<file path="src/rtl/wa_buffer_ctrl.sv">
// Sequencer for the word-addressable ifmap line buffer: fills it row by row from the loader,
// then streams sliding-window rows to the PE array across the buffer's 1-cycle read latency.
module wa_buffer_ctrl #(
    parameter int unsigned Depth      = 5,
    parameter int unsigned AddrWidth  = $clog2(Depth),
    parameter int unsigned KernelSize = 3,
    parameter int unsigned Stride     = 1
) (
    input  logic                 clk,
    input  logic                 rst,
    input  logic                 start,
    input  logic [AddrWidth:0]   cfg_rows,
    output logic                 busy,
    output logic                 done,
    output logic                 err,
    input  logic                 load_valid,
    output logic                 load_ready,
    output logic                 buf_write_en,
    output logic [AddrWidth-1:0] buf_write_addr,
    output logic [AddrWidth-1:0] buf_read_addr,
    output logic                 out_valid,
    input  logic                 out_ready,
    output logic                 out_last_k,
    output logic                 out_last
);

    localparam int unsigned KWidth   = (KernelSize > 1) ? $clog2(KernelSize) : 1;
    localparam int unsigned SumWidth = AddrWidth + 3;

    localparam logic [1:0] StIdle   = 2'd0;
    localparam logic [1:0] StLoad   = 2'd1;
    localparam logic [1:0] StStream = 2'd2;
    localparam logic [1:0] StDrain  = 2'd3;

    localparam logic [SumWidth-1:0]  KExt      = SumWidth'(KernelSize);
    localparam logic [SumWidth-1:0]  StrideExt = SumWidth'(Stride);
    localparam logic [SumWidth-1:0]  DepthExt  = SumWidth'(Depth);
    localparam logic [AddrWidth:0]   CfgOne    = (AddrWidth + 1)'(1);
    localparam logic [AddrWidth-1:0] AddrOne   = AddrWidth'(1);
    localparam logic [AddrWidth-1:0] AddrStep  = AddrWidth'(Stride);
    localparam logic [KWidth-1:0]    KOne      = KWidth'(1);
    localparam logic [KWidth-1:0]    KMax      = KWidth'(KernelSize - 1);

    logic [1:0]           state_q, state_d;
    logic [AddrWidth:0]   cfg_q, cfg_d;
    logic [AddrWidth-1:0] load_cnt_q, load_cnt_d;
    logic [AddrWidth-1:0] base_q, base_d;
    logic [KWidth-1:0]    k_q, k_d;
    logic [AddrWidth-1:0] cur_addr_q, cur_addr_d;
    logic [AddrWidth-1:0] pend_addr_q, pend_addr_d;
    logic                 out_valid_q, out_valid_d;
    logic                 out_last_k_q, out_last_k_d;
    logic                 out_last_q, out_last_d;
    logic                 done_q, done_d;
    logic                 err_q, err_d;

    logic                cfg_ok;
    logic                issue;
    logic                hs;
    logic                k_last;
    logic                win_last;
    logic                addr_last;
    logic [SumWidth-1:0] cfg_in_ext;
    logic [SumWidth-1:0] next_win_end;

    always_comb begin
        cfg_in_ext   = SumWidth'(cfg_rows);
        cfg_ok       = (cfg_in_ext >= KExt) && (cfg_in_ext <= DepthExt);
        load_ready   = (state_q == StLoad);
        buf_write_en = load_valid & load_ready;
        buf_write_addr = load_cnt_q;
        hs           = out_valid_q & out_ready;
        issue        = (state_q == StStream) && (!out_valid_q || out_ready);
        k_last       = (k_q == KMax);
        // The current window is the last one if the next window would run past cfg_rows.
        next_win_end = SumWidth'(base_q) + StrideExt + KExt;
        win_last     = (next_win_end > SumWidth'(cfg_q));
        addr_last    = k_last && win_last;
        // While stalled, re-read the presented row so dataOut stays stable.
        buf_read_addr = (out_valid_q && !out_ready) ? pend_addr_q : cur_addr_q;
        busy         = (state_q != StIdle);
        done         = done_q;
        err          = err_q;
        out_valid    = out_valid_q;
        out_last_k   = out_last_k_q;
        out_last     = out_last_q;
    end

    always_comb begin
        state_d      = state_q;
        cfg_d        = cfg_q;
        load_cnt_d   = load_cnt_q;
        base_d       = base_q;
        k_d          = k_q;
        cur_addr_d   = cur_addr_q;
        pend_addr_d  = pend_addr_q;
        out_valid_d  = out_valid_q;
        out_last_k_d = out_last_k_q;
        out_last_d   = out_last_q;
        done_d       = 1'b0;
        err_d        = 1'b0;

        case (state_q)
            StIdle: begin
                if (start) begin
                    if (cfg_ok) begin
                        cfg_d      = cfg_rows;
                        load_cnt_d = '0;
                        state_d    = StLoad;
                    end else begin
                        done_d = 1'b1;
                        err_d  = 1'b1;
                    end
                end
            end
            StLoad: begin
                if (buf_write_en) begin
                    if ({1'b0, load_cnt_q} == cfg_q - CfgOne) begin
                        load_cnt_d = '0;
                        base_d     = '0;
                        k_d        = '0;
                        cur_addr_d = '0;
                        state_d    = StStream;
                    end else begin
                        load_cnt_d = load_cnt_q + AddrOne;
                    end
                end
            end
            StStream: begin
                if (issue) begin
                    pend_addr_d  = cur_addr_q;
                    out_valid_d  = 1'b1;
                    out_last_k_d = k_last;
                    out_last_d   = addr_last;
                    if (addr_last) begin
                        base_d     = '0;
                        k_d        = '0;
                        cur_addr_d = '0;
                        state_d    = StDrain;
                    end else if (k_last) begin
                        base_d     = base_q + AddrStep;
                        k_d        = '0;
                        cur_addr_d = base_q + AddrStep;
                    end else begin
                        k_d        = k_q + KOne;
                        cur_addr_d = cur_addr_q + AddrOne;
                    end
                end
            end
            StDrain: begin
                if (hs && out_last_q) begin
                    done_d  = 1'b1;
                    state_d = StIdle;
                end
            end
            default: state_d = StIdle;
        endcase

        if (hs && !issue) begin
            out_valid_d  = 1'b0;
            out_last_k_d = 1'b0;
            out_last_d   = 1'b0;
        end
    end

    always_ff @(posedge clk or posedge rst) begin
        if (rst) begin
            state_q      <= StIdle;
            cfg_q        <= '0;
            load_cnt_q   <= '0;
            base_q       <= '0;
            k_q          <= '0;
            cur_addr_q   <= '0;
            pend_addr_q  <= '0;
            out_valid_q  <= 1'b0;
            out_last_k_q <= 1'b0;
            out_last_q   <= 1'b0;
            done_q       <= 1'b0;
            err_q        <= 1'b0;
        end else begin
            state_q      <= state_d;
            cfg_q        <= cfg_d;
            load_cnt_q   <= load_cnt_d;
            base_q       <= base_d;
            k_q          <= k_d;
            cur_addr_q   <= cur_addr_d;
            pend_addr_q  <= pend_addr_d;
            out_valid_q  <= out_valid_d;
            out_last_k_q <= out_last_k_d;
            out_last_q   <= out_last_d;
            done_q       <= done_d;
            err_q        <= err_d;
        end
    end

endmodule
</file>
<file path="config.mk">
export PLATFORM = asap7
export DESIGN_NAME = wa_buffer_ctrl
export DESIGN_NICKNAME = d
export VERILOG_FILES = /design/src/rtl/wa_buffer_ctrl.sv
export SDC_FILE = /design/constraint.sdc
export NUM_CORES = 1
export LEC_CHECK = 0
export BUFFER_PORTS_ARGS = -buffer_cell BUFx2_ASAP7_75t_R
export CORE_MARGIN = 0.75
export CORE_UTILIZATION = 52
export CORNER = TC
export DETAILED_ROUTE_END_ITERATION = 10
export GPL_TIMING_DRIVEN = 1
export PLACE_DENSITY = 0.77
export SLEW_MARGIN = 5
export SYNTH_ARGS = -nofsm -noshare
export SYNTH_HDL_FRONTEND = slang
export SYNTH_SLANG_ARGS = --single-unit
</file>
<file path="constraint.sdc">
# times in ps, capacitances in fF
create_clock -name clk -period 260 [get_ports clk]
set_input_delay 26 -clock clk [delete_from_list [all_inputs] [get_ports clk]]
set_output_delay 26 -clock clk [all_outputs]
set_load 5 [all_outputs]
</file>
==> impl_metrics.csv, run 1 <==
group,metric,value,unit
run_status,status,"finished with violations",
run_status,violations,"negative setup slack",
logic_synthesis,synth-compound-area-share,26.6,%
timing,worstMarginPinSlew,94.6,ps
timing,slew_violations,0,
clocking,clockBufferDepth,2,
timing,fmax,3550,MHz
final_layout,diodes,0,
logic_synthesis,synthDistinctLibCells,34,
drt,dr.first_iter.drc_count,24,
drt,final_antenna_net_count,0,
critical_path,crit_required,301,ps
critical_path,start_kind,"register",
clocking,clk_latency,52,ps
final_layout,fin_nets,276,
power,p_total,155,uW
timing,hold_viol,0,
die,die_w,8.31,um
grt,grt_overflow,0,
clocking,ctsRootBufferMaster,"BUFx2",
timing,finalSetupTns,-188,ps
critical_path,crit_path_end_kind,"register",
critical_path,path_max_fanout,6,
logic_synthesis,synth_seq_cells,25,
critical_path,reg2reg_slack,-21,ps
die,ios,23,
logic_synthesis,syn_avg_cell_area,0.134,um^2
placement,place_area,30.3,um^2
grt,grt_use_total,8.68,%
drt,firstDrtPassIters,4,
drt,wl_per_cell,1.48,um
placement,io_buffer_count,22,
logic_synthesis,synthCells,180,
logic_synthesis,synth_xor_area_share,2.06,%
clocking,clk_pin_slew_worst_paths,47,ps
placement,hpwl,365,um
grt,grt_pass1_vias,1824,
drt,vias_per_cell,6.10,
clocking,cts_tree,"built",
power,p_sw,43.9,uW
die,initial_core_util,55.1,%
placement,pre_cts_slack,-21.1,ps
timing,worst_slack,-21.4,ps
critical_path,path_class,"reg2reg",
logic_synthesis,synth_comb_area_leader,"compound AO/OA/AOI/OAI gates",
grt,grt_pass1_wl,773,um
power,p_leak,0.0348,uW
timing,finalCritPeriodShare,108,%
clocking,htreeDepth,1,
drt,vias,1915,
die,rows,24,
final_layout,fin_area,32.4,um^2
timing,min_period,281,ps
power,vdd.ir_drop.worst,1790,uV
power,combPwrFrac,7.6,%
final_layout,fin_util,74.1,%
run,maxCapViolations,0,
critical_path,cp_cell_sequence,"BUFx3, OA211x2, OA211x2, NOR2x2, AND5x1, AO221x2",
power,pwr-share-clk,41.1,%
critical_path,crit_top_cell,"OA211x2",
logic_synthesis,synth-simple-area-share,22.8,%
die,core_area,43.7,um^2
critical_path,crit_slowest_cell,"DFFASRHQNx1",
final_layout,drive_gt1_share,44.7,%
final_layout,fill_cells,222,
drt,drc,0,
grt,grt_max_degree,16,
power,switching_share,28.3,%
clocking,cts_sinks,25,
power,power.share.sequential,51.3,%
logic_synthesis,ys_seq_area_share,39.3,%
placement,gp_congestion,0.495,
logic_synthesis,yosysWarnings,1,
logic_synthesis,synth_area,24.1,um^2
die,die_h,8.31,um
min_path,holdCritPathClass,"in2async",
die,die-area,69.0,um^2
critical_path,cp.arrival,322,ps
final_layout,area_growth,34.6,%
timing,relSlewSlack,70.4,%
drt,wirelength,465,um
power,intPower,111,uW
timing,skew,7.07,ps
power,power.density,4780,mW/mm^2
timing,rsz0062_at_grt,"true",
timing,finalSetupViolCount,13,
critical_path,slowest_delay,89,ps
clocking,cts_buffers,3,
logic_synthesis,synthAdderAreaFrac,0,%
[cells in the mapped netlist]
cell         instances  share of area, %
INVx1               27               4.9
DFFASRHQNx1         25                39
NAND2x1             18               6.5
OA21x2              13               5.5
AO21x1              12               4.4
AND2x2              10               3.6
OR3x1                9               3.3
NOR2x1               8               2.9
OAI21x1              8               3.9
AND3x1               6               2.2
OA211x2              6               2.9
BUFx6f               5               3.0
AO32x1               4               1.9
AO22x1               3               1.6
AOI21x1              3               1.5
AND4x1               2              0.85
AO221x1              2               1.2
BUFx2                2              0.61
INVx2                2              0.48
AND2x6               1              0.73
AND4x2               1              0.48
AND5x1               1              0.48
AO221x2              1              0.67
AO31x2               1              0.97
NOR2x2               1              0.61
NOR3x1               1              0.67
OA22x2               1              0.61
OA31x2               1              0.91
OAI22x1              1              0.61
OR4x1                1              0.42
TIEHIx1              1              0.18
XNOR2x1              1              0.73
XNOR2x2              1              0.67
XOR2x2               1              0.67
[worst max-delay path, delay by kind of cell (launching register included)]
family,cells,cell delay [ps]
AOI/OAI and AO/OA,3,92
buffers and inverters,1,32
and+or+nand+nor,2,55
DFF,1,89
[layout make-up]
class	count	area (um^2)	share of cell area, %
clock buffer	4	0.423	1.30
tap	48	1.40	4.32
timing repair buffer	65	5.77	17.8
multi-input combinational	118	12.9	39.9
inverter	29	1.30	4.00
tie	25	1.09	3.37
sequential	25	9.48	29.2
[power groups by stage]
stage | clock network, uW | logic, uW | registers (uW)
2_1_floorplan | 0 | 7.10 | 82.2
3_3_place_gp | 0 | 10.5 | 82.2
3_5_place_dp | 0 | 10.6 | 82.3
4_1_cts | 63.5 | 11.6 | 79.1
5_1_grt | 66.5 | 12.7 | 79.4
6_report | 63.7 | 11.8 | 79.4
[cells in the final DEF, fill, tap and decap left out, drive strengths merged, types with 4 or more instances in the layout]
cell | Yosys | layout
BUF | 7 | 69
INV | 29 | 29
DFFASRHQN | 25 | 25
TIEHI | 1 | 25
NAND2 | 18 | 18
OA21 | 13 | 13
AO21 | 12 | 12
AND2 | 11 | 11
OR3 | 9 | 9
NOR2 | 9 | 9
OAI21 | 8 | 8
OA211 | 6 | 6
AND3 | 6 | 6
AO32 | 4 | 4
[logic make-up after synthesis]
logic type	Yosys count
AO/OA/AOI/OAI	56
XOR/XNOR	3
buffers and inverters	36
flip-flops	25
other	1
AND/OR/NAND/NOR	59
[sequential cells by signal (all words and copies together) (netlist names)]
register and count:
state_q 2, buf_write_addr 3, pend_addr_q 3, base_q 3
cur_addr_q 3, cfg_q 4, k_q 2, out_last_k 1
out_valid 1, err 1, done 1, out_last 1
[routing by layer]
metal | vias to the layer above | part of all wire [%] | global-route usage (%) | wire length [um]
M1 | 758 | - | - | -
M2 | 1030 | 37 | 18.8 | 170
M3 | 112 | 51 | 19.1 | 236
M4 | 15 | 9.5 | 1.95 | 44
M5 | 0 | 2.8 | 1.93 | 13
M6 | 0 | 0 | 0 | 0
M7 | - | 0 | 0 | 0
[stage by stage]
step                      cells  hold slack, ps
after floorplan             204            33.9
after global placement      299            49.4
after detailed placement    299            50.0
after CTS                   312            3.82
after global routing        314            2.95
final                       314            1.46
[what timing repair did]
| item | 4_1_cts | 5_1_grt |
|---|---|---|
| endpoints found under the hold margin | 13 | 0 |
| setup buffers | 5 | 2 |
| resized for setup | 5 | 16 |
| pin swaps | 14 | 8 |
| endpoints found under the setup margin | 16 | 17 |
| hold buffers | 4 | 0 |
[path summary, 6_finish.rpt]
check	startpoint	to	cells after the start
setup / recovery	cfg_q[1]	base_q[1]	6
hold / removal	rst	state_q[1]	3
setup reg to reg	cfg_q[1]	base_q[1]	6
hold reg to reg	out_last_k	out_last_k	2
max in group asynchronous	rst	k_q[0]	4
min in group clk	cfg_rows[0]	cfg_q[0]	3
Power figures use the tool's default switching activity.
==> inputs of run 2 (changes only) <==
==> constraint.sdc (replaced) <==
# times in ps, capacitances in fF
create_clock -name clk -period 260 [get_ports clk]
set_input_delay 13 -clock clk [delete_from_list [all_inputs] [get_ports clk]]
set_output_delay 13 -clock clk [all_outputs]
set_load 5 [all_outputs]
==> run 2 against run 1 <==
Net effect:
- the flow still finishes with violations (negative setup slack)
- die area is the same
- sequential share of layout area grew 0.37 points
- global-route usage grew 0.33 points
- utilization shrank 0.93 points
- largest power group unchanged
- highest routed layer unchanged
- count of clock-buffer cells in the layout is the same
- critical path depth is the same
- cell area shrank 1.3%
- sequential power is essentially flat
- worst hold slack gained 1.7 ps
- clock power shrank 23%
==> impl_metrics.csv, run 2 (synthesis gave the netlist of run 1 again) <==
group,metric,value,unit
min_path,holdCritPathClass,"in2reg",
die,die_w,8.31,um
timing,worst_slack,-18.6,ps
power,pwr-share-clk,34.9,%
drt,dr.first_iter.drc_count,49,
timing,relSlewSlack,31.7,%
drt,final_antenna_net_count,0,
grt,grt_pass1_wl,794,um
critical_path,rr_startpoint,"cfg_q[1]",
drt,firstDrtPassIters,4,
clocking,ctsRootBufferMaster,"BUFx2",
grt,grt_pass1_vias,1879,
run_status,violations,"negative setup slack",
power,power.share.sequential,56.5,%
clocking,htreeDepth,1,
min_path,min_path_cells,3,
timing,worstMarginPinSlew,219,ps
critical_path,path_class,"reg2reg",
grt,grt_use_total,9.01,%
drt,m4_length,38,um
timing,rsz0062_at_grt,"true",
power,p_leak,0.0337,uW
critical_path,critPathBufInv,1,
drt,wl_per_cell,1.50,um
critical_path,reg2regPathDepth,6,
die,rows,24,
critical_path,path_max_fanout,5,
die,die-area,69.0,um^2
final_layout,drive_gt1_share,44.2,%
critical_path,cp.arrival,312,ps
critical_path,start_kind,"register",
critical_path,crit_path_end_kind,"register",
placement,hpwl,365,um
grt,grt_overflow,0,
die,ios,23,
power,p_total,140,uW
placement,io_buffer_count,22,
grt,grt_max_degree,26,
placement,pre_cts_slack,-20.7,ps
critical_path,reg2reg_slack,-19,ps
min_path,hold_path_startpoint,"out_ready",
critical_path,crit_slowest_cell,"DFFASRHQNx1",
power,power.density,4380,mW/mm^2
clocking,cts_buffers,3,
timing,fmax,3590,MHz
run_status,status,"finished with violations",
clocking,cts_tree,"built",
power,p_sw,41.3,uW
die,core_area,43.7,um^2
grt,gr-usage-m4,1.71,%
final_layout,final_cell_mix,"BUFx3 (37), BUFx2 (32), INVx1 (26), DFFASRHQNx1 (25), TIEHIx1 (25)",
clocking,clockBufferDepth,2,
run,maxCapViolations,0,
power,intPower,98.8,uW
final_layout,layout_commonest_cell,"BUFx3",
timing,skew,4.34,ps
die,initial_core_util,55.1,%
final_layout,largest_reg_flops,4,
power,combPwrFrac,8.6,%
clocking,clk_latency,49,ps
grt,top_usage_layer,"M3",
grt,grtUsagem3,20.4,%
placement,gp_congestion,0.494,
timing,min_period,279,ps
final_layout,fin_nets,279,
final_layout,diodes,0,
timing,finalSetupViolCount,12,
drt,vias_per_cell,6.07,
clocking,clk_pin_slew_worst_paths,41,ps
critical_path,crit_family,"compound AO/OA/AOI/OAI gates",
placement,place_area,30.2,um^2
critical_path,crit_required,294,ps
timing,finalCritPeriodShare,107,%
min_path,holdPathEnd,"done",
final_layout,fin_util,73.2,%
drt,wl_m3,250,um
final_layout,area_growth,32.9,%
critical_path,slowest_delay,85,ps
timing,hold_viol,0,
power,vdd.ir_drop.worst,2000,uV
clocking,cts_sinks,25,
drt,wl_m2,175,um
die,die_h,8.31,um
critical_path,cp_cell_sequence,"BUFx3, OA211x2, OA211x2, NOR2x2, AND5x1, AO221x2",
drt,wirelength,475,um
power,switching_share,29.5,%
critical_path,reg2reg_to,"base_q[1]",
timing,whs,3.20,ps
grt,use_m2,19.3,%
final_layout,largest-register,"cfg_q",
drt,drc,0,
drt,vias,1925,
final_layout,fin_area,32.0,um^2
critical_path,crit_top_cell,"OA211x2",
timing,slew_violations,0,
run 2: cell count changes in the layout (fill, tap and decap cells not counted), sizes merged:
cell  before  now
BUF       69   72
run 2: how the worst max path moves through the flow:
stage,cells past startpoint,to,from
finish,6,base_q[1],cfg_q[1]
global route,7,base_q[1],cfg_q[1]
CTS,6,base_q[1],cfg_q[1]
detailed placement,7,cur_addr_q[2],cfg_q[1]
global placement,6,cur_addr_q[1],cfg_q[1]
floorplan,7,base_q[1],state_q[0]
run 2: metrics by stage:
step,TNS (ps),cells
after floorplan,-29.5,204
after global placement,-87.0,298
after detailed placement,-143,298
after CTS,-110,315
after global routing,-220,317
final,-126,317
run 2: power by group through the flow:
| stage | clock [uW] | combinational (uW) | sequential, uW |
|---|---|---|---|
| after global routing | 52.4 | 12.8 | 79.3 |
| final | 48.9 | 12.0 | 79.3 |
| after detailed placement | 0 | 10.3 | 82.3 |
| after global placement | 0 | 10.2 | 82.3 |
| after CTS | 49.8 | 11.7 | 79.3 |
| after floorplan | 0 | 7.10 | 82.2 |
run 2: cell type report:
cell class	count	area, um^2
tie cells	25	1.09
inverters	29	1.31
clock buffers	4	0.292
multi-input cells	118	12.7
well taps	48	1.40
fillers	251	11.7
repair buffers	68	5.72
flip-flops and latches	25	9.48
run 2: repair_timing:
item,in CTS,in global routing
setup buffers,7,2
pin swaps,11,0
resized for setup,5,2
hold endpoints to repair,5,0
hold buffers,6,0
setup endpoints to repair,15,16
run 2: tightest hold or removal path: stages:
cell and delay [ps]:
BUFx2 18, AND4x1 22, AO21x1 21
run 2: metal layers:
metal,vias to the layer above,share of wire (%)
M2,1040,37
M7,-,0
M5,0,2.1
M1,763,-
M3,107,53
M4,15,8.0
M6,0,0
==> inputs of run 3 (changes only) <==
--- a/config.mk
+++ b/config.mk
@@ -5,13 +5,14 @@
 export SDC_FILE = /design/constraint.sdc
 export NUM_CORES = 1
 export LEC_CHECK = 0
+export ABC_AREA = 1
 export BUFFER_PORTS_ARGS = -buffer_cell BUFx2_ASAP7_75t_R
 export CORE_MARGIN = 0.75
-export CORE_UTILIZATION = 52
+export CORE_UTILIZATION = 53
 export CORNER = TC
 export DETAILED_ROUTE_END_ITERATION = 10
 export GPL_TIMING_DRIVEN = 1
-export PLACE_DENSITY = 0.77
+export PLACE_DENSITY = 0.78
 export SLEW_MARGIN = 5
 export SYNTH_ARGS = -nofsm -noshare
 export SYNTH_HDL_FRONTEND = slang
==> run 3 against run 2 <==
Net effect:
- the run still ends with negative setup slack unresolved
- largest power group unchanged
- sequential power fell by 5.7%
- critical endpoint is now cur_addr_q[1]
- die area rose by 7.7%
- total power rose by 7.4%
- global-route usage fell by 1.0 points
- worst setup slack improved by 8.9 ps
- combinational power rose by 97%
- sequential cell count did not move
==> impl_metrics.csv, run 3 <==
group,metric,value,unit
timing,min_period,270,ps
power,power.density,4450,mW/mm^2
run_status,status,"finished with violations",
die,die_w,8.62,um
die,die-area,74.3,um^2
clocking,cts_tree,"built",
logic_synthesis,yosys.area.top_type,"DFFASRHQNx1",
logic_synthesis,synthDistinctLibCells,32,
grt,grt_use_total,7.99,%
die,ios,23,
drt,final_antenna_net_count,0,
logic_synthesis,async_flop_share,100,%
timing,hold_viol,0,
grt,grt_overflow,0,
critical_path,slowest_delay,88,ps
logic_synthesis,synth_area_leaders,"DFFASRHQNx1 (35%), NOR2x1 (8.5%), OAI21x1 (6.9%), NAND2x2 (6.0%), NAND2x1 (5.5%)",
final_layout,final_cell_mix,"BUFx2 (31), BUFx3 (27), INVx1 (26)",
die,die_h,8.62,um
clocking,clockBufferDepth,2,
critical_path,crit_path_end_kind,"register",
timing,relSlewSlack,31.4,%
timing,whs,7.32,ps
timing,finalSetupTns,-57.9,ps
critical_path,path_max_fanout,8,
critical_path,path_class,"reg2reg",
logic_synthesis,synthCells,200,
logic_synthesis,synth-simple-area-share,32.9,%
timing,rsz0062_at_grt,"true",
logic_synthesis,synthTopCellsByCount,"INVx1 (26), NOR2x1 (26), DFFASRHQNx1 (25)",
timing,finalSetupViolCount,8,
clocking,ctsRootBufferMaster,"BUFx2",
logic_synthesis,yosysWarnings,1,
drt,vias,1907,
drt,firstDrtPassIters,3,
critical_path,cp.arrival,305,ps
logic_synthesis,syn_avg_cell_area,0.134,um^2
critical_path,crit_slowest_cell,"DFFASRHQNx1",
timing,slew_violations,0,
grt,grt_max_degree,26,
timing,worstMarginPinSlew,220,ps
final_layout,area_growth,25.9,%
logic_synthesis,synth_seq_cells,25,
drt,wl_per_cell,1.34,um
run,maxCapViolations,0,
critical_path,cp_cell_sequence,"BUFx3, NAND3x1, NAND3x1, NAND2x1, OAI21x1, NAND2x2, BUFx6f, NAND2x2, OAI21x1",
clocking,cts_sinks,25,
placement,io_buffer_count,22,
clocking,clk_pin_slew_worst_paths,46,ps
power,p_leak,0.0313,uW
timing,skew,5.61,ps
drt,vias_per_cell,5.74,
timing,finalCritPeriodShare,104,%
final_layout,largest_reg_flops,4,
final_layout,fin_util,68.1,%
final_layout,largest-register,"cfg_q",
final_layout,diodes,0,
grt,grt_pass1_vias,1822,
timing,fmax,3710,MHz
grt,grt_pass1_wl,774,um
clocking,htreeDepth,1,
logic_synthesis,synth_comb_area_leader,"simple AND/OR/NAND/NOR gates",
placement,hpwl,358,um
logic_synthesis,synth_area,26.9,um^2
logic_synthesis,synthFlopType,"DFFASRHQNx1",
critical_path,critPathBufInv,2,
final_layout,drive_gt1_share,36.1,%
logic_synthesis,synth-compound-area-share,17.7,%
die,core_area,49.7,um^2
min_path,holdCritPathClass,"in2reg",
logic_synthesis,synth_xor_area_share,3.64,%
placement,gp_congestion,0.536,
logic_synthesis,synth_top_area_share,35.3,%
logic_synthesis,synthAdderAreaFrac,0,%
power,vdd.ir_drop.worst,1870,uV
drt,drc,0,
run_status,violations,"negative setup slack",
clocking,cts_buffers,3,
final_layout,layout_commonest_cell,"BUFx2",
drt,dr.first_iter.drc_count,14,
timing,worst_slack,-9.75,ps
critical_path,start_kind,"register",
critical_path,crit_required,296,ps
final_layout,fill_cells,265,
drt,wirelength,445,um
die,rows,26,
logic_synthesis,ys_seq_area_share,35.3,%
critical_path,crit_family,"flip-flops",
die,initial_core_util,54.1,%
power,p_total,151,uW
placement,pre_cts_slack,-10.6,ps
clocking,clk_latency,53,ps
final_layout,fin_nets,290,
-- run 3: layout make-up --
class / instances / area [um^2] / area share [%]
Multi-Input combinational cell: 133 / 14.8 / 43.8
Sequential cell: 25 / 9.48 / 28.0
Inverter: 35 / 1.79 / 5.30
Clock inverter: 1 / 0.0875 / 0.259
Tap cell: 52 / 1.52 / 4.48
Timing Repair Buffer: 58 / 4.84 / 14.3
Clock buffer: 3 / 0.219 / 0.647
Tie cell: 25 / 1.09 / 3.23
-- run 3: routing by layer --
layer  share of wire [%]  vias to the layer above  GRT usage [%]  wire length [um]
M1                     -                      758              -                 -
M3                    53                       95           17.4               237
M7                     0                        -              0                 0
M2                    36                     1032           17.1               162
M5                   3.4                        0           2.75                15
M4                   6.5                       22           1.36                29
M6                     0                        0              0                 0
-- run 3: cell families after synthesis --
| logic type | after synthesis |
|---|---|
| and+or+nand+nor | 82 |
| AOI/OAI and AO/OA | 44 |
| buffers and inverters | 42 |
| DFF | 25 |
| xor gates and xnor gates | 6 |
| other | 1 |
-- run 3: worst paths after layout --
check	slack (ps)	to	startpoint	cells past startpoint
setup / recovery	-10	cur_addr_q[1]	cfg_q[1]	9
hold / removal	7	cfg_q[2]	cfg_rows[1]	5
setup reg to reg	-10	cur_addr_q[1]	cfg_q[1]	9
hold reg to reg	66	out_last_k	out_last_k	2
max in group asynchronous	214	base_q[1]	rst	2
min in group asynchronous	9	cfg_q[3]	rst	2
-- run 3: power breakdown --
group,total (uW),leakage [uW],internal [uW],switching (uW)
Clock,52.2,0.000307,14.0,38.2
Combinational,23.6,0.0270,9.28,14.2
Sequential,74.8,0.00401,73.1,1.72
-- run 3: worst min-delay path: cells and delay by family --
family / cells / cell delay [ps]
AOI/OAI and AO/OA: 1 / 9
buffers and inverters: 3 / 41
and+or+nand+nor: 1 / 18
-- run 3: metrics by stage --
stage,instance area [um^2],cells
global route,33.8,332
global placement,32.3,315
detailed placement,32.3,315
finish,33.8,332
floorplan,28.0,224
CTS,33.4,328
-- run 3: what timing repair did --
action / CTS / global route
endpoints found under the setup margin: 15 / 15
gates cloned: 0 / 1
hold endpoints to repair: 7 / 0
gates resized for setup: 1 / 2
pin swaps: 10 / 3
setup buffers: 4 / 3
hold buffers: 6 / 0
